`src/rtl/calc_pkg.sv`:
```
// -----------------------------------------------------------------------------
// calc_pkg
// Shared definitions for the calculator keypad front end and entry stage.
//   digit_state_e     : digit FSM states (IDLE, LOAD, ACTIVE, WAIT_REL)
//   ADD/SUB/MUL/DIV   : operator bit indices within op_raw and the op latch
//   DB_CYCLES_DEFAULT : default debounce sample period (20 ms at 50 MHz)
//   is_onehot10       : true when exactly one of ten digit bits is set
// -----------------------------------------------------------------------------
package calc_pkg;

    typedef enum logic [1:0] {
        IDLE     = 2'd0,
        LOAD     = 2'd1,
        ACTIVE   = 2'd2,
        WAIT_REL = 2'd3
    } digit_state_e;

    localparam int ADD = 0;
    localparam int SUB = 1;
    localparam int MUL = 2;
    localparam int DIV = 3;

    localparam int NUM_DIGITS        = 10;
    localparam int NUM_OPS           = 4;
    localparam int DB_CYCLES_DEFAULT = 1_000_000;

    // v & (v - 1) clears the lowest set bit, so a zero result means at most one bit
    function automatic logic is_onehot10(input logic [9:0] v);
        return (v != 10'd0) && ((v & (v - 10'd1)) == 10'd0);
    endfunction

endpackage

```
`src/rtl/keypad_frontend_debounce_bank.sv`:
```
// -----------------------------------------------------------------------------
// debounce_bank
// Two-flop synchroniser, free-running sample tick and two-sample debouncer for
// W active-low raw inputs. Outputs are active-high.
// Ports:
//   clk     in  : system clock
//   rst_n   in  : synchronous active-low reset (all inputs seen as released)
//   raw_i   in  : raw active-low buttons
//   d_o     out : debounced active-high levels (registered)
//   tick_o  out : one-cycle pulse when the sample counter wraps
// -----------------------------------------------------------------------------
module debounce_bank
    import calc_pkg::*;
#(
    parameter int W         = 15,
    parameter int DB_CYCLES = DB_CYCLES_DEFAULT
) (
    input  logic         clk,
    input  logic         rst_n,
    input  logic [W-1:0] raw_i,
    output logic [W-1:0] d_o,
    output logic         tick_o
);

    localparam int            CW       = (DB_CYCLES > 1) ? $clog2(DB_CYCLES) : 1;
    localparam logic [CW-1:0] CNT_LAST = CW'(DB_CYCLES - 1);

    logic [W-1:0]  sync1_q;
    logic [W-1:0]  sync2_q;
    logic [W-1:0]  samp_q;
    logic [W-1:0]  d_q;
    logic [CW-1:0] cnt_q;
    logic [W-1:0]  p_s;
    logic [W-1:0]  eq_s;
    logic          tick_s;

    assign p_s    = ~sync2_q;
    assign tick_s = (cnt_q == CNT_LAST);
    // a bit is allowed to move only when this sample agrees with the previous one
    assign eq_s   = ~(p_s ^ samp_q);
    assign d_o    = d_q;
    assign tick_o = tick_s;

    // two-flop synchroniser, reset to released (raw high)
    always_ff @(posedge clk) begin
        if (!rst_n) begin
            sync1_q <= '1;
            sync2_q <= '1;
        end else begin
            sync1_q <= raw_i;
            sync2_q <= sync1_q;
        end
    end

    // free-running sample period counter, never stalled
    always_ff @(posedge clk) begin
        if (!rst_n) begin
            cnt_q <= '0;
        end else if (tick_s) begin
            cnt_q <= '0;
        end else begin
            cnt_q <= cnt_q + CW'(1);
        end
    end

    // sample and debounced state advance only on ticks
    always_ff @(posedge clk) begin
        if (!rst_n) begin
            samp_q <= '0;
            d_q    <= '0;
        end else if (tick_s) begin
            samp_q <= p_s;
            d_q    <= (d_q & ~eq_s) | (p_s & eq_s);
        end else begin
            samp_q <= samp_q;
            d_q    <= d_q;
        end
    end

endmodule

```
`src/rtl/keypad_frontend.sv`:
```
// -----------------------------------------------------------------------------
// keypad_frontend
// Conditions raw calculator buttons for the entry stage: digits become a
// latched one-hot KEY plus an append level, operators a latched one-hot level,
// set a clean level delayed so a same-cycle operator is stable first.
// Ports:
//   clk      in  : 50 MHz system clock
//   rst_n    in  : synchronous active-low reset
//   key_raw  in  : [9:0] digit buttons, active-low
//   op_raw   in  : [3:0] add/sub/mul/div buttons, active-low
//   set_raw  in  : set button, active-low
//   KEY      out : latched one-hot digit, stable while append is high
//   append   out : digit-valid level
//   set      out : debounced set level, delayed 2 clk from debounce
//   Add/Sub/Mul/Div out : latched one-hot operator
// Optional feature: define KEYPAD_AUTOREPEAT_EN to enable auto-repeat of a
// held digit (append drops for one tick every REPEAT_TICKS held ticks).
// -----------------------------------------------------------------------------
module keypad_frontend
    import calc_pkg::*;
#(
    parameter int DB_CYCLES = DB_CYCLES_DEFAULT
`ifdef KEYPAD_AUTOREPEAT_EN
    ,
    parameter int REPEAT_TICKS = 25
`endif
) (
    input  logic       clk,
    input  logic       rst_n,
    input  logic [9:0] key_raw,
    input  logic [3:0] op_raw,
    input  logic       set_raw,
    output logic [9:0] KEY,
    output logic       append,
    output logic       set,
    output logic       Add,
    output logic       Sub,
    output logic       Mul,
    output logic       Div
);

    localparam int NB = NUM_DIGITS + NUM_OPS + 1;

    logic [NB-1:0] raw_s;
    logic [NB-1:0] deb_s;
    logic [9:0]    dk_s;
    logic [3:0]    dop_s;
    logic          dset_s;
    logic [3:0]    op_rise_s;
    logic [3:0]    op_d;

    digit_state_e  state_q;
    logic [9:0]    key_q;
    logic          append_q;
    logic [3:0]    dop_q;
    logic [3:0]    op_q;
    logic          set_dly_q;
    logic          set_q;

`ifdef KEYPAD_AUTOREPEAT_EN
    localparam int            RW       = (REPEAT_TICKS > 1) ? $clog2(REPEAT_TICKS) : 1;
    localparam logic [RW-1:0] REP_LAST = RW'(REPEAT_TICKS - 1);

    logic          tick_s;
    logic [RW-1:0] rep_cnt_q;
    logic          gap_q;
`endif

    assign raw_s  = {set_raw, op_raw, key_raw};
    assign dk_s   = deb_s[9:0];
    assign dop_s  = deb_s[13:10];
    assign dset_s = deb_s[14];

    debounce_bank #(
        .W         (NB),
        .DB_CYCLES (DB_CYCLES)
    ) u_debounce (
        .clk    (clk),
        .rst_n  (rst_n),
        .raw_i  (raw_s),
        .d_o    (deb_s),
`ifdef KEYPAD_AUTOREPEAT_EN
        .tick_o (tick_s)
`else
        .tick_o ()
`endif
    );

    assign op_rise_s = dop_s & ~dop_q;

    // operator latch next value: highest-priority rising op wins, else hold
    always_comb begin
        op_d = op_q;
        if (op_rise_s[ADD]) begin
            op_d      = 4'b0000;
            op_d[ADD] = 1'b1;
        end else if (op_rise_s[SUB]) begin
            op_d      = 4'b0000;
            op_d[SUB] = 1'b1;
        end else if (op_rise_s[MUL]) begin
            op_d      = 4'b0000;
            op_d[MUL] = 1'b1;
        end else if (op_rise_s[DIV]) begin
            op_d      = 4'b0000;
            op_d[DIV] = 1'b1;
        end else begin
            op_d = op_q;
        end
    end

    // operator edge history, operator latch and two-stage set delay
    always_ff @(posedge clk) begin
        if (!rst_n) begin
            dop_q     <= 4'b0000;
            op_q      <= 4'b0000;
            set_dly_q <= 1'b0;
            set_q     <= 1'b0;
        end else begin
            dop_q     <= dop_s;
            op_q      <= op_d;
            set_dly_q <= dset_s;
            set_q     <= set_dly_q;
        end
    end

    // digit FSM with registered KEY and append
    always_ff @(posedge clk) begin
        if (!rst_n) begin
            state_q   <= IDLE;
            key_q     <= 10'd0;
            append_q  <= 1'b0;
`ifdef KEYPAD_AUTOREPEAT_EN
            rep_cnt_q <= '0;
            gap_q     <= 1'b0;
`endif
        end else begin
            case (state_q)
                IDLE: begin
                    append_q <= 1'b0;
                    if (is_onehot10(dk_s)) begin
                        state_q <= LOAD;
                    end else if (dk_s != 10'd0) begin
                        state_q <= WAIT_REL;
                    end else begin
                        state_q <= IDLE;
                    end
                end
                LOAD: begin
                    append_q <= 1'b0;
`ifdef KEYPAD_AUTOREPEAT_EN
                    rep_cnt_q <= '0;
                    gap_q     <= 1'b0;
`endif
                    // with a very short tick the digit may change here; never load a non-one-hot KEY
                    if (is_onehot10(dk_s)) begin
                        key_q   <= dk_s;
                        state_q <= ACTIVE;
                    end else begin
                        state_q <= WAIT_REL;
                    end
                end
                ACTIVE: begin
                    if (dk_s != key_q) begin
                        append_q <= 1'b0;
                        state_q  <= WAIT_REL;
                    end else begin
                        state_q <= ACTIVE;
`ifdef KEYPAD_AUTOREPEAT_EN
                        // high for REPEAT_TICKS tick boundaries, then low for exactly one tick period
                        if (!tick_s) begin
                            append_q <= ~gap_q;
                        end else if (gap_q) begin
                            gap_q     <= 1'b0;
                            rep_cnt_q <= '0;
                            append_q  <= 1'b1;
                        end else if (rep_cnt_q == REP_LAST) begin
                            gap_q    <= 1'b1;
                            append_q <= 1'b0;
                        end else begin
                            rep_cnt_q <= rep_cnt_q + RW'(1);
                            append_q  <= 1'b1;
                        end
`else
                        append_q <= 1'b1;
`endif
                    end
                end
                WAIT_REL: begin
                    append_q <= 1'b0;
                    if (dk_s == 10'd0) begin
                        state_q <= IDLE;
                    end else begin
                        state_q <= WAIT_REL;
                    end
                end
                default: begin
                    append_q <= 1'b0;
                    state_q  <= IDLE;
                end
            endcase
        end
    end

    assign KEY    = key_q;
    assign append = append_q;
    assign set    = set_q;
    assign Add    = op_q[ADD];
    assign Sub    = op_q[SUB];
    assign Mul    = op_q[MUL];
    assign Div    = op_q[DIV];

endmodule

```
`config.mk`:
```
export PLATFORM = ihp-sg13g2
export DESIGN_NAME = keypad_frontend
export DESIGN_NICKNAME = d
export VERILOG_FILES = /design/src/rtl/calc_pkg.sv /design/src/rtl/keypad_frontend_debounce_bank.sv /design/src/rtl/keypad_frontend.sv
export SDC_FILE = /design/constraint.sdc
export NUM_CORES = 1
export LEC_CHECK = 0
export ABC_AREA = 1
export BUFFER_PORTS_ARGS = -buffer_cell sg13g2_buf_2
export CAP_MARGIN = 20
export CELL_PAD_IN_SITES_DETAIL_PLACEMENT = 0
export CELL_PAD_IN_SITES_GLOBAL_PLACEMENT = 2
export CORE_AREA = 18 18 120 224
export CTS_CLUSTER_SIZE = 7
export DETAILED_ROUTE_END_ITERATION = 10
export DIE_AREA = 0 0 138 242
export PLACE_DENSITY_LB_ADDON = 0.1
export REMOVE_ABC_BUFFERS = 1
export SYNTH_ARGS = -nofsm -noshare
export SYNTH_HDL_FRONTEND = slang
export SYNTH_HIERARCHICAL = 1
export SYNTH_SLANG_ARGS = --single-unit
```
`constraint.sdc`:
```
create_clock -name clk -period 2.03 [get_ports clk]
set_input_delay 0 -clock clk [delete_from_list [all_inputs] [get_ports clk]]
set_output_delay 0 -clock clk [all_outputs]
set_load 0.01 [all_outputs]
```
[After elaboration in Yosys (flattened, before gate mapping)]
Index checks and enable logic that the tools add are counted.
Operators by class
  reductions and logical operators: 14
  add/sub/neg operators: 2
  equality and inequality tests: 5
  muxes and demuxes: 12
  bitwise operators: 11
Operators by type and width (count)
  $not 15->15: 3
  $and 15x15->15: 2
  $add 20x1->20 const B: 1
  $eq 20x20->1 const B: 1
  $logic_not 10->1: 2
  $or 15x15->15: 1
  $xor 15x15->15: 1
  $and 10x10->10: 1
  $ne 10x10->1: 1
  $reduce_bool 10->1: 1
  $sub 10x1->10 const B: 1
  $mux 2: 4
  $pmux 2 s4: 1
  $mux 3: 2
  $reduce_or 3->1: 2
  $and 4x4->4: 1
  $eq 2x2->1 const B: 2
  $mux 1: 4
  $not 4->4: 1
  $reduce_bool 4->1: 1
  $reduce_or 2->1: 2
  $reduce_or 4->1: 1
  $reduce_bool 3->1: 1
  $eq 2x1->1 const B: 1
  6 further kinds: 6
Storage, ports and cells
  input port bits: 17
  logic and storage cells: 59
  register bits after elaboration: 103

[Longest topological paths before layout]
Gate-level depths: netlist of run 1.
  word-level depth: 6
  mapped depth: 13
  mapped depth without buffers: 12

[Cells and area by module]
The synthesis of run 1 kept the hierarchy.
Modules (own cells, without submodules)
  debounce_bank: area an instance 5768.0 µm², cells an instance 300, times used 1
  keypad_frontend: area an instance 2378.5 µm², cells an instance 175, times used 1

[Worst setup path before layout of run 1]
OpenSTA, ideal clock, no wires.
  kind: flip-flop to flip-flop
  start: register u_debounce.cnt_q[0]
  end: register u_debounce.cnt_q[18]
  cell stages (with the launch flop): 12
  arrival time: 1418 ps
  data required time: 1911 ps
  path slack: 493 ps
  setup time: 119 ps
  buffers on the path: 0
  cells stage by stage: dfrbpq_1 nand2_2 nor3_2 nand4_1 nor3_2 nand3_1 nor3_2 nand3_1 nor3_2 and2_1 nor2_1 nor2_2
Between the ends
  longest elaborated chain between the ends: 2
  elaborated cells between the ends (all ways): 3
RTL lines
  start, declared: line keypad_frontend_debounce_bank.sv:32  | logic [CW-1:0] cnt_q;
  start signal, assigned: line keypad_frontend_debounce_bank.sv:62  | cnt_q <= cnt_q + CW'(1);
  parallel branches: the longest is 2 deep, another holds $add 20x1->20
Parallel ways; which one is timed is not known.
A chain may end at the register's enable or synchronous reset.

[Final worst setup path of run 1]
Same ends and word-level chain as after synthesis.

==> results of run 1 <==
## final cells by class
| class | count | area [sq um] |
|---|---|---|
| clock buffer | 17 | 749.3 |
| clock inverter | 9 | 48.99 |
| fill | 1249 | 10510 |
| inverter | 48 | 261.3 |
| multi-input combinational | 307 | 2691 |
| sequential | 103 | 5046 |
| tie | 103 | 747.5 |
| timing repair buffer | 71 | 718.5 |
## timing repair
item	in CTS	in global routing
endpoints found under the hold margin	20	0
setup endpoints to repair	0	2
hold buffers	16	0
setup buffers	0	1
## worst min path at each step
stage                     cells past startpoint  slack, ns       start                                end
after CTS                                     3       0.20   op_raw[1]  u_debounce/sync1_q[11]$_SDFF_PN1_
after floorplan                               1       0.07       rst_n   u_debounce/sync1_q[0]$_SDFF_PN1_
after global placement                        2       0.16  key_raw[8]   u_debounce/sync1_q[8]$_SDFF_PN1_
final                                         3       0.23   op_raw[2]  u_debounce/sync1_q[12]$_SDFF_PN1_
after global routing                          3       0.22   op_raw[3]  u_debounce/sync1_q[13]$_SDFF_PN1_
after detailed placement                      2       0.16   op_raw[3]  u_debounce/sync1_q[13]$_SDFF_PN1_
## sequential cells by signal (all words and copies together), names as in the netlist, 2 cells and up
| register | cells |
|---|---|
| u_debounce/samp_q | 15 |
| dop_q | 4 |
| u_debounce/sync2_q | 15 |
| u_debounce/cnt_q | 20 |
| u_debounce/sync1_q | 15 |
| u_debounce/d_o | 15 |
| op_q | 4 |
| KEY | 10 |
| state_q | 2 |
## through the flow
step	power (uW)	hold WS, ns	util	instances
after global routing	4751	0.2159	0.4941	658
final	4612	0.2297	0.4941	658
after CTS	4671	0.2045	0.4937	657
after detailed placement	2836	0.1614	0.4427	615
after floorplan	2799	0.07329	-	561
after global placement	2835	0.1601	0.4427	615
## layer usage
layer   up-vias  track usage  routed length (um)
Metal4        0    0.0008432                 245
Metal2     1291       0.1473                7073
Metal5        -            0                   0
Metal1     1872            -                   -
Metal3       25      0.07429                4555
## cells by family (layout without fill, tap and decap cells)
kind of cell    Yosys count  count (layout)  synth area share
simple gates            231             231            0.2448
flops                   103             103            0.6194
compound gates           76              76           0.08551
buf+inv                  63             145           0.04855
other cells               2             103          0.001782
## power groups by stage
| stage | registers (uW) | clock network (uW) | logic (uW) |
|---|---|---|---|
| floorplan | 2750 | 0 | 48.1 |
| finish | 2730 | 1780 | 102 |
| global placement | 2750 | 0 | 83.1 |
| detailed placement | 2750 | 0 | 82.7 |
| CTS | 2730 | 1840 | 102 |
| global route | 2730 | 1900 | 119 |
## worst reg2reg max path, stage by stage (launching register included)
cell and delay (ns):
dfrbpq_1 0.20, nand2_2 0.07, nor3_2 0.13, nand4_1 0.18
nor3_2 0.15, nand3_1 0.18, nor3_2 0.15, nand3_1 0.17
nor3_2 0.18, and2_1 0.14, nor2_1 0.05, nor2_2 0.04
## cell usage in the layout (no fill, tap or decap), drive strengths merged, types with 4 or more instances in the layout
cell type and instances:
a21oi 21, a22oi 4, buf 72, dfrbpq 103
dlygate4sd3 16, inv 57, nand2 70, nand2b 48
nand3 16, nand4 4, nor2 46, nor2b 17
nor3 22, o21ai 51, tiehi 103
==> summary.md, run 1 <==
| Metric | Value |
|---|---|
| Status | `finished, violations left` |
| Failing checks | `max-fanout violations` |
| Root Driver | `buf_8` |
| Longest Clk Path Bufs | `2` |
| Worst-skew pair later-pin latency | `0.30 ns` |
| Reg power frac | `0.592` |
| Final Hold Vio Count | `0` |
| Seq cells post-synth | `103` |
| Main area contributors after synthesis | `dfrbpq_1 (62%), o21ai_1 (5.7%), nand2_1 (5.3%)` |
| Remaining antenna violation count after routing | `0` |
| Cell Area, Placed | `0.009195 sq mm` |
| Top-count cell post-synth | `dfrbpq_1` |
| CTS tree | `done` |
| Clk sinks | `103` |
| Slowest-stage cell, CP | `dfrbpq_1` |
| Largest delay contributor family on the critical path | `simple AND/OR/NAND/NOR gates` |
| Drt first-iter violations | `111` |
| Layout cell share with drive strength beyond 1 | `0.1033` |
| GPL Wtd Cong | `0.4695` |
| Initial antenna violation count | `0` |
| Post-route minimum period | `1.755 ns` |
| Yosys top cell by area | `dfrbpq_1` |
| Drt pass-1 iters | `4` |
| Clk slew on worst S/H paths | `0.03 ns` |
| Yosys top cell area share | `0.6194` |
| Die area | `0.03340 sq mm` |
| Vias in the first global route | `3289` |
| Core Region | `0.02077 sq mm` |
| Nets | `668` |
| Critical Path Max Stage Delay | `0.20 ns` |
| Setup TNS | `0 ns` |
| Avg WL per Cell | `18.05 um` |
| Largest net degree at the start of global routing | `17` |
| Max_cap viols | `0` |
| Mapped Area | `0.008147 sq mm` |
| Clock H-tree levels | `4` |
| Startpoint types | `flop` |
| DRC Markers | `0` |
| CP max FO | `5` |
| R2r endpoint | `u_debounce/cnt_q[18]$_SDFF_PP0_` |
| Vias per std cell | `4.845` |
| Critical Path RT | `2.21 ns` |
| Sw Pwr | `648.0 uW` |
| R2r startpoint | `u_debounce/cnt_q[0]$_SDFF_PP0_` |
| Post-Synthesis Cells | `475` |
| Synth cell count leaders | `dfrbpq_1 (103), nand2_1 (60), o21ai_1 (51), inv_1 (48), nand2b_1 (47)` |
| Most frequent CP cell | `nor3_2` |
| Hold crit path type | `input port to flop` |
| RSZ-0062 raised after global routing | `no` |
| Overall die height | `242 um` |
| Slew Viols, Final | `0` |
| Worst setup EP type | `flop` |
| IO Port Bufs | `32` |
| Clock skew | `0.005951 ns` |
| Starting Density | `0.3922` |
| Design internal power | `3963 uW` |
| Area Overhead vs Synth | `25.97%` |
| Setup-failing EPs final | `0` |
| Via Count | `3188` |
| Worst slew pin tran | `0.2415 ns` |
| Slew headroom | `0.9037` |
| CTS buffer count | `17` |
| Clock Power Share | `0.386` |
| CP Depth | `11` |
| Max-fanout violation count | `1` |
| Leak Pwr | `0.7045 uW` |
| Tot GR Track Use | `0.05316` |
| Grt total ovfl | `0` |
| Num ports | `33` |
| Worst setup path start | `u_debounce/cnt_q[0]$_SDFF_PP0_` |
| Fmax | `0.5699 GHz` |
| Die X-Extent | `138 um` |
| Top FF cell, synth | `dfrbpq_1` |
| Critical-path cell list | `nand2_2, nor3_2, nand4_1, nor3_2, nand3_1, nor3_2, nand3_1, nor3_2, and2_1, nor2_1, nor2_2` |
| Syn Area/Cell | `17.15 sq um` |
| # Taps | `0` |
| Logic pwr share | `0.022` |
| P per Cell Area | `449.4 mW/mm^2` |
| Worst R2R Path Depth | `11` |
| Flop-to-flop setup slack | `0.28 ns` |
| First-pass GRT wire length | `19950 um` |
| Setup WS pre-CTS | `0.2281 ns` |
| Final wirelength | `11870 um` |
| Finished Cell Area | `0.01026 sq mm` |
| Distinct cells, synth | `25` |
| Crit path arrival time | `1.93 ns` |
| Synth warn | `4` |
| Min setup slack post-route | `0.2754 ns` |
| N_diodes | `0` |
| Max rail drop VDD | `4.539 mV` |
| Period utilisation layout | `0.8643` |
| Sequential area share after synthesis | `0.6194` |
| Switching part of the total | `0.1405` |
| Row Count | `54` |
| Critical path class | `flop to flop` |
| CP endpoint | `u_debounce/cnt_q[18]$_SDFF_PP0_` |
| WP buf/inv | `0` |
| Detail Placement HPWL | `9063 um` |
| Post-CTS sizing | `0` |
(Power assumes the default switching activity.)
==> inputs of run 2 (changes only) <==
--- a/config.mk
+++ b/config.mk
@@ -16,6 +16,7 @@
 export DIE_AREA = 0 0 138 242
 export PLACE_DENSITY_LB_ADDON = 0.1
 export REMOVE_ABC_BUFFERS = 1
+export SETUP_SLACK_MARGIN = 0.3
 export SYNTH_ARGS = -nofsm -noshare
 export SYNTH_HDL_FRONTEND = slang
 export SYNTH_HIERARCHICAL = 1
==> run 2 against run 1 <==
The run still ends with max-fanout violations unresolved. Largest cell class unchanged. Die area is the same. Critical path type unchanged. Routed wire length grew 1.2%. Global-route usage is essentially flat. Via count grew 2.0%.
==> summary.md, run 2 (synthesis results as in run 1) <==
| Metric | Value |
|---|---|
| Row Count | `54` |
| R2r startpoint | `u_debounce/cnt_q[0]$_SDFF_PP0_` |
| Max rail drop VDD | `4.547 mV` |
| Via Count | `3253` |
| Setup-failing EPs final | `0` |
| Initial antenna violation count | `0` |
| Critical path class | `flop to flop` |
| Critical Path RT | `2.21 ns` |
| Worst setup path start | `u_debounce/cnt_q[0]$_SDFF_PP0_` |
| Overall die height | `242 um` |
| Critical-path cell list | `nand2_2, nor3_2, nand4_1, nor3_2, nand3_1, nor3_2, nand3_1, nor3_2, and2_1, nor2_2, nor2_2` |
| Most frequent CP cell | `nor3_2` |
| IO Port Bufs | `32` |
| Period utilisation layout | `0.8007` |
| Nets | `682` |
| Drt first-iter violations | `117` |
| P per Cell Area | `444.7 mW/mm^2` |
| Setup WS pre-CTS | `0.2281 ns` |
| Failing checks | `max-fanout violations` |
| Fmax | `0.6152 GHz` |
| Longest Clk Path Bufs | `2` |
| Num ports | `33` |
| CP max FO | `5` |
| Fillers | `1245` |
| Crit path arrival time | `1.80 ns` |
| Area Overhead vs Synth | `27.42%` |
| Drt pass-1 iters | `4` |
| Largest delay contributor family on the critical path | `simple AND/OR/NAND/NOR gates` |
| Clock Power Share | `0.386` |
| Status | `finished, violations left` |
| First-pass GRT wire length | `19990 um` |
| Seq. cell area | `0.005049 sq mm` |
| Root Driver | `buf_8` |
| # Taps | `0` |
| Logic pwr share | `0.022` |
| GPL Wtd Cong | `0.4695` |
| Hold crit path type | `input port to flop` |
| Clock H-tree levels | `4` |
| Clk sinks | `103` |
| Setup TNS | `0 ns` |
| Reg power frac | `0.591` |
| Die area | `0.03340 sq mm` |
| Hold slack | `0.2292 ns` |
| Worst-skew pair later-pin latency | `0.30 ns` |
| CTS tree | `done` |
| Final Hold Vio Count | `0` |
| Die X-Extent | `138 um` |
| Tot GR Track Use | `0.05322` |
| Critical Path Max Stage Delay | `0.19 ns` |
| N_diodes | `0` |
| Slew headroom | `0.9084` |
| Slowest-stage cell, CP | `dfrbpq_2` |
| RSZ-0062 raised after global routing | `yes` |
| Largest Register | `u_debounce/cnt_q` |
| Avg WL per Cell | `17.88 um` |
| Grt total ovfl | `0` |
| Final wirelength | `12020 um` |
| Min setup slack post-route | `0.4046 ns` |
| Clock skew | `0.005720 ns` |
| DRC Markers | `0` |
| Post-route minimum period | `1.625 ns` |
| WP buf/inv | `0` |
| Design Power | `4616 uW` |
| Commonest non-fill, non-tap cell in the layout | `tiehi` |
| Worst setup EP type | `flop` |
| Detail Placement HPWL | `9063 um` |
| Vias per std cell | `4.841` |
| Worst slew pin tran | `0.2298 ns` |
| Design internal power | `3965 uW` |
| Core Region | `0.02077 sq mm` |
| Max_cap viols | `0` |
| Clk slew on worst S/H paths | `0.03 ns` |
| Vias in the first global route | `3304` |
| Remaining antenna violation count after routing | `0` |
| Starting Density | `0.3922` |
| CTS buffer count | `17` |
| Layout cell share with drive strength beyond 1 | `0.1116` |
| Sw Pwr | `650.2 uW` |
| Slew Viols, Final | `0` |
| Hold_sp | `op_raw[2]` |
| Most frequent cells in the layout | `tiehi (103), dfrbpq_1 (101), nand2_1 (60)` |
| Switching part of the total | `0.1409` |
| Largest net degree at the start of global routing | `17` |
| Footprint of the multi-input gates | `0.002698 sq mm` |
| Max reg flops | `20` |
| Startpoint types | `flop` |
| Max-fanout violation count | `1` |
| Leak Pwr | `0.6970 uW` |
run 2: cell count changes in the layout (fill, tap and decap cells not counted), sizes merged:
cell,change
buf,+14
run 2: metrics by stage:
| step | area (sq um) | util | instances |
|---|---|---|---|
| after floorplan | 8745 | - | 561 |
| after global placement | 9195 | 0.4427 | 615 |
| after detailed placement | 9195 | 0.4427 | 615 |
| after CTS | 10280 | 0.4951 | 661 |
| after global routing | 10380 | 0.4997 | 672 |
| final | 10380 | 0.4997 | 672 |
run 2: final timing paths:
| check | to | slack, ns | cells past startpoint |
|---|---|---|---|
| max reg2reg | u_debounce/cnt_q[18]$_SDFF_PP0_ | 0.40 | 11 |
| min | u_debounce/sync1_q[12]$_SDFF_PN1_ | 0.23 | 3 |
| min reg2reg | set$_SDFF_PN0_ | 0.25 | 2 |
| max | u_debounce/cnt_q[18]$_SDFF_PP0_ | 0.40 | 11 |
run 2: power by group through the flow:
stage / Combinational [uW] / Clock, uW / Sequential (uW)
after floorplan: 48.1 / 0 / 2750
after global placement: 83.1 / 0 / 2750
after detailed placement: 82.7 / 0 / 2750
after CTS: 102 / 1840 / 2730
after global routing: 120 / 1900 / 2730
final: 104 / 1780 / 2730
run 2: layout make-up:
| type | count | share of cell area |
|---|---|---|
| clock buffers | 17 | 0.07219 |
| clock inverters | 9 | 0.004719 |
| inverters | 48 | 0.02535 |
| multi-input cells | 307 | 0.2599 |
| flip-flops and latches | 103 | 0.4865 |
| tie cells | 103 | 0.07202 |
| repair buffers | 85 | 0.07936 |
run 2: tightest hold or removal path: stages:
cell,delay [ns]
dlygate4sd3_1,0.34
buf_2,0.07
nand2b_1,0.06
run 2: layer usage:
layer | up-vias | wire length, um | track usage | part of all wire
Metal5 | - | 0 | 0 | 0
Metal4 | 0 | 201 | 0.0008432 | 0.017
Metal3 | 30 | 4577 | 0.07440 | 0.38
Metal2 | 1325 | 7237 | 0.1474 | 0.60
Metal1 | 1898 | - | - | -
run 2: timing repair:
action,in CTS,in global routing
resized for setup,0,7
pin swaps,4,9
endpoints found under the setup margin,3,22
hold buffers,16,0
setup buffers,4,11
hold endpoints to repair,20,0
==> inputs of run 3 (changes only) <==
--- a/config.mk
+++ b/config.mk
@@ -10,10 +10,10 @@
 export CAP_MARGIN = 20
 export CELL_PAD_IN_SITES_DETAIL_PLACEMENT = 0
 export CELL_PAD_IN_SITES_GLOBAL_PLACEMENT = 2
-export CORE_AREA = 18 18 120 224
+export CORE_AREA = 18 18 126 235
 export CTS_CLUSTER_SIZE = 7
 export DETAILED_ROUTE_END_ITERATION = 10
-export DIE_AREA = 0 0 138 242
+export DIE_AREA = 0 0 144 253
 export PLACE_DENSITY_LB_ADDON = 0.1
 export REMOVE_ABC_BUFFERS = 1
 export SETUP_SLACK_MARGIN = 0.3
==> constraint.sdc (replaced) <==
create_clock -name clk -period 1.45 [get_ports clk]
set_input_delay 0 -clock clk [delete_from_list [all_inputs] [get_ports clk]]
set_output_delay 0 -clock clk [all_outputs]
set_load 0.01 [all_outputs]
==> run 3 against run 2 <==
The flow finishes with violations (max-fanout violations, negative setup slack). Worst setup slack got worse by 0.41 ns. Cell count rose by 6.3%. Worst hold slack got worse by 0.18 ns. Critical endpoint unchanged. Largest power group unchanged.
==> summary.md, run 3 (synthesis results as in run 1) <==
| Metric | Value |
|---|---|
| Slew Viols, Final | `0` |
| Drt pass-1 iters | `4` |
| Min setup slack post-route | `-0.008818 ns` |
| Clock skew | `0.006228 ns` |
| Metal4 GRT Util | `0.002893` |
| Vias in the first global route | `3527` |
| Post-route minimum period | `1.459 ns` |
| Largest Register | `u_debounce/cnt_q` |
| Period utilisation layout | `1.006` |
| Clk sinks | `103` |
| Root Driver | `buf_8` |
| Grt total ovfl | `0` |
| Setup TNS | `-0.01312 ns` |
| Core Region | `0.02317 sq mm` |
| GPL Wtd Cong | `0.4792` |
| CTS tree | `done` |
| Metal3 Track Usage GR | `0.06993` |
| First-pass GRT wire length | `21040 um` |
| Slew headroom | `0.9143` |
| Overall die height | `253 um` |
| # Taps | `0` |
| Row Count | `57` |
| Nets | `724` |
| Largest net degree at the start of global routing | `17` |
| Area Overhead vs Synth | `36.66%` |
| Layout cell share with drive strength beyond 1 | `0.2045` |
| Commonest non-fill, non-tap cell in the layout | `tiehi` |
| RSZ-0062 raised after global routing | `yes` |
| Die area | `0.03643 sq mm` |
| Fillers | `1411` |
| Final Hold Vio Count | `0` |
| Longest Clk Path Bufs | `2` |
| Failing checks | `max-fanout violations, negative setup slack` |
| Max_cap viols | `0` |
| Routed wl Metal3 | `4743 um` |
| Critical Path Max Stage Delay | `0.19 ns` |
| Leak Pwr | `0.8098 uW` |
| Tot GR Track Use | `0.05096` |
| Clk slew on worst S/H paths | `0.03 ns` |
| CTS buffer count | `17` |
| Drt first-iter violations | `139` |
| Detail Placement HPWL | `9486 um` |
| Hold slack | `0.04878 ns` |
| Fmax | `0.6855 GHz` |
| Num ports | `33` |
| Metal2 Track Usage GR | `0.1405` |
| Slowest-stage cell, CP | `dfrbpq_2` |
| Via Count | `3366` |
| Clock H-tree levels | `4` |
| N_diodes | `0` |
| Worst slew pin tran | `0.2149 ns` |
| DRC Markers | `0` |
| Starting Density | `0.3517` |
| Max rail drop VDD | `5.230 mV` |
| Die X-Extent | `144 um` |
| P per Cell Area | `583.3 mW/mm^2` |
| Critical Path RT | `1.63 ns` |
| Hold crit path type | `input port to flop` |
| Most frequent CP cell | `nor3_2` |
| Max reg flops | `20` |
| Layer carrying the most global-route usage | `Metal2` |
| Initial antenna violation count | `0` |
| Critical path class | `flop to flop` |
| Final wirelength | `13060 um` |
| Avg WL per Cell | `18.29 um` |
| Routed Metal4 length | `391 um` |
| Status | `finished, violations left` |
| Setup-failing EPs final | `2` |
| Vias per std cell | `4.714` |
| Critical-path cell list | `nand2_2, nor3_2, nand4_1, nor3_2, nand3_1, nor3_2, nand3_1, nor3_2, and2_1, nor2_2, nor2_2` |
| Crit path arrival time | `1.64 ns` |
| Remaining antenna violation count after routing | `0` |
| Most frequent cells in the layout | `tiehi (103), dfrbpq_1 (95), nand2_1 (56)` |
| DRT Metal2 WL | `7924 um` |
| Worst-skew pair later-pin latency | `0.30 ns` |
| IO Port Bufs | `32` |
| Worst setup EP type | `flop` |
| Startpoint types | `flop` |
| CP max FO | `5` |
| Max-fanout violation count | `1` |
[run 3: cell count changes in the layout (fill, tap and decap cells not counted), moves of 10 or more]
cell,change
buf_8,+10
nor3_2,+12
buf_1,+16
buf_2,+12
nor3_1,-12
[run 3: worst max-delay path: cells and delay by family (launching register included)]
family	cells	cell delay, ns
simple gates	11	1.16
flops	1	0.19
[run 3: final cells by class]
cell class / instances / area (sq um) / share of cell area
clock buffers: 17 / 749.3 / 0.06731
clock inverters: 9 / 48.99 / 0.004400
inverters: 48 / 281.2 / 0.02526
multi-input cells: 307 / 2872 / 0.2580
flip-flops and latches: 103 / 5060 / 0.4545
tie cells: 103 / 747.5 / 0.06714
repair buffers: 127 / 1374 / 0.1234
[run 3: per-stage QoR]
stage | cells | util | worst slack [ns] | total power [uW] | area, sq um
floorplan | 561 | - | -0.2660 | 3919 | 8745
global placement | 633 | 0.4042 | 0.03677 | 3975 | 9364
detailed placement | 633 | 0.4042 | -0.0003315 | 3976 | 9364
CTS | 698 | 0.4658 | 0.02280 | 6548 | 10790
global route | 714 | 0.4806 | -0.1354 | 6681 | 11130
finish | 714 | 0.4806 | -0.008818 | 6494 | 11130
[run 3: report_power, final]
group / switching [uW] / internal [uW]
Sequential: 7.00 / 3820
Clock: 829 / 1670
Combinational: 86.9 / 84.6
[run 3: final timing paths]
| path | cells past startpoint | slack [ns] | startpoint | endpoint |
|---|---|---|---|---|
| setup / recovery | 11 | -0.009 | u_debounce/cnt_q[1]$_SDFF_PP0_ | u_debounce/cnt_q[18]$_SDFF_PP0_ |
| hold / removal | 3 | 0.05 | rst_n | u_debounce/sync1_q[12]$_SDFF_PN1_ |
| setup reg to reg | 11 | -0.009 | u_debounce/cnt_q[1]$_SDFF_PP0_ | u_debounce/cnt_q[18]$_SDFF_PP0_ |
| hold reg to reg | 2 | 0.25 | set_dly_q$_SDFF_PN0_ | set$_SDFF_PN0_ |
[run 3: metal layers]
metal | share of wire | vias to the layer above
Metal5 | 0 | -
Metal3 | 0.36 | 28
Metal1 | - | 1988
Metal2 | 0.61 | 1350
Metal4 | 0.030 | 0
[run 3: timing repair]
item | 4_1_cts | 5_1_grt
gates cloned | 0 | 0
setup buffers | 23 | 16
resized for setup | 49 | 37
endpoints found under the setup margin | 60 | 60
pin swaps | 23 | 22
hold buffers | 16 | 0
endpoints found under the hold margin | 15 | 0
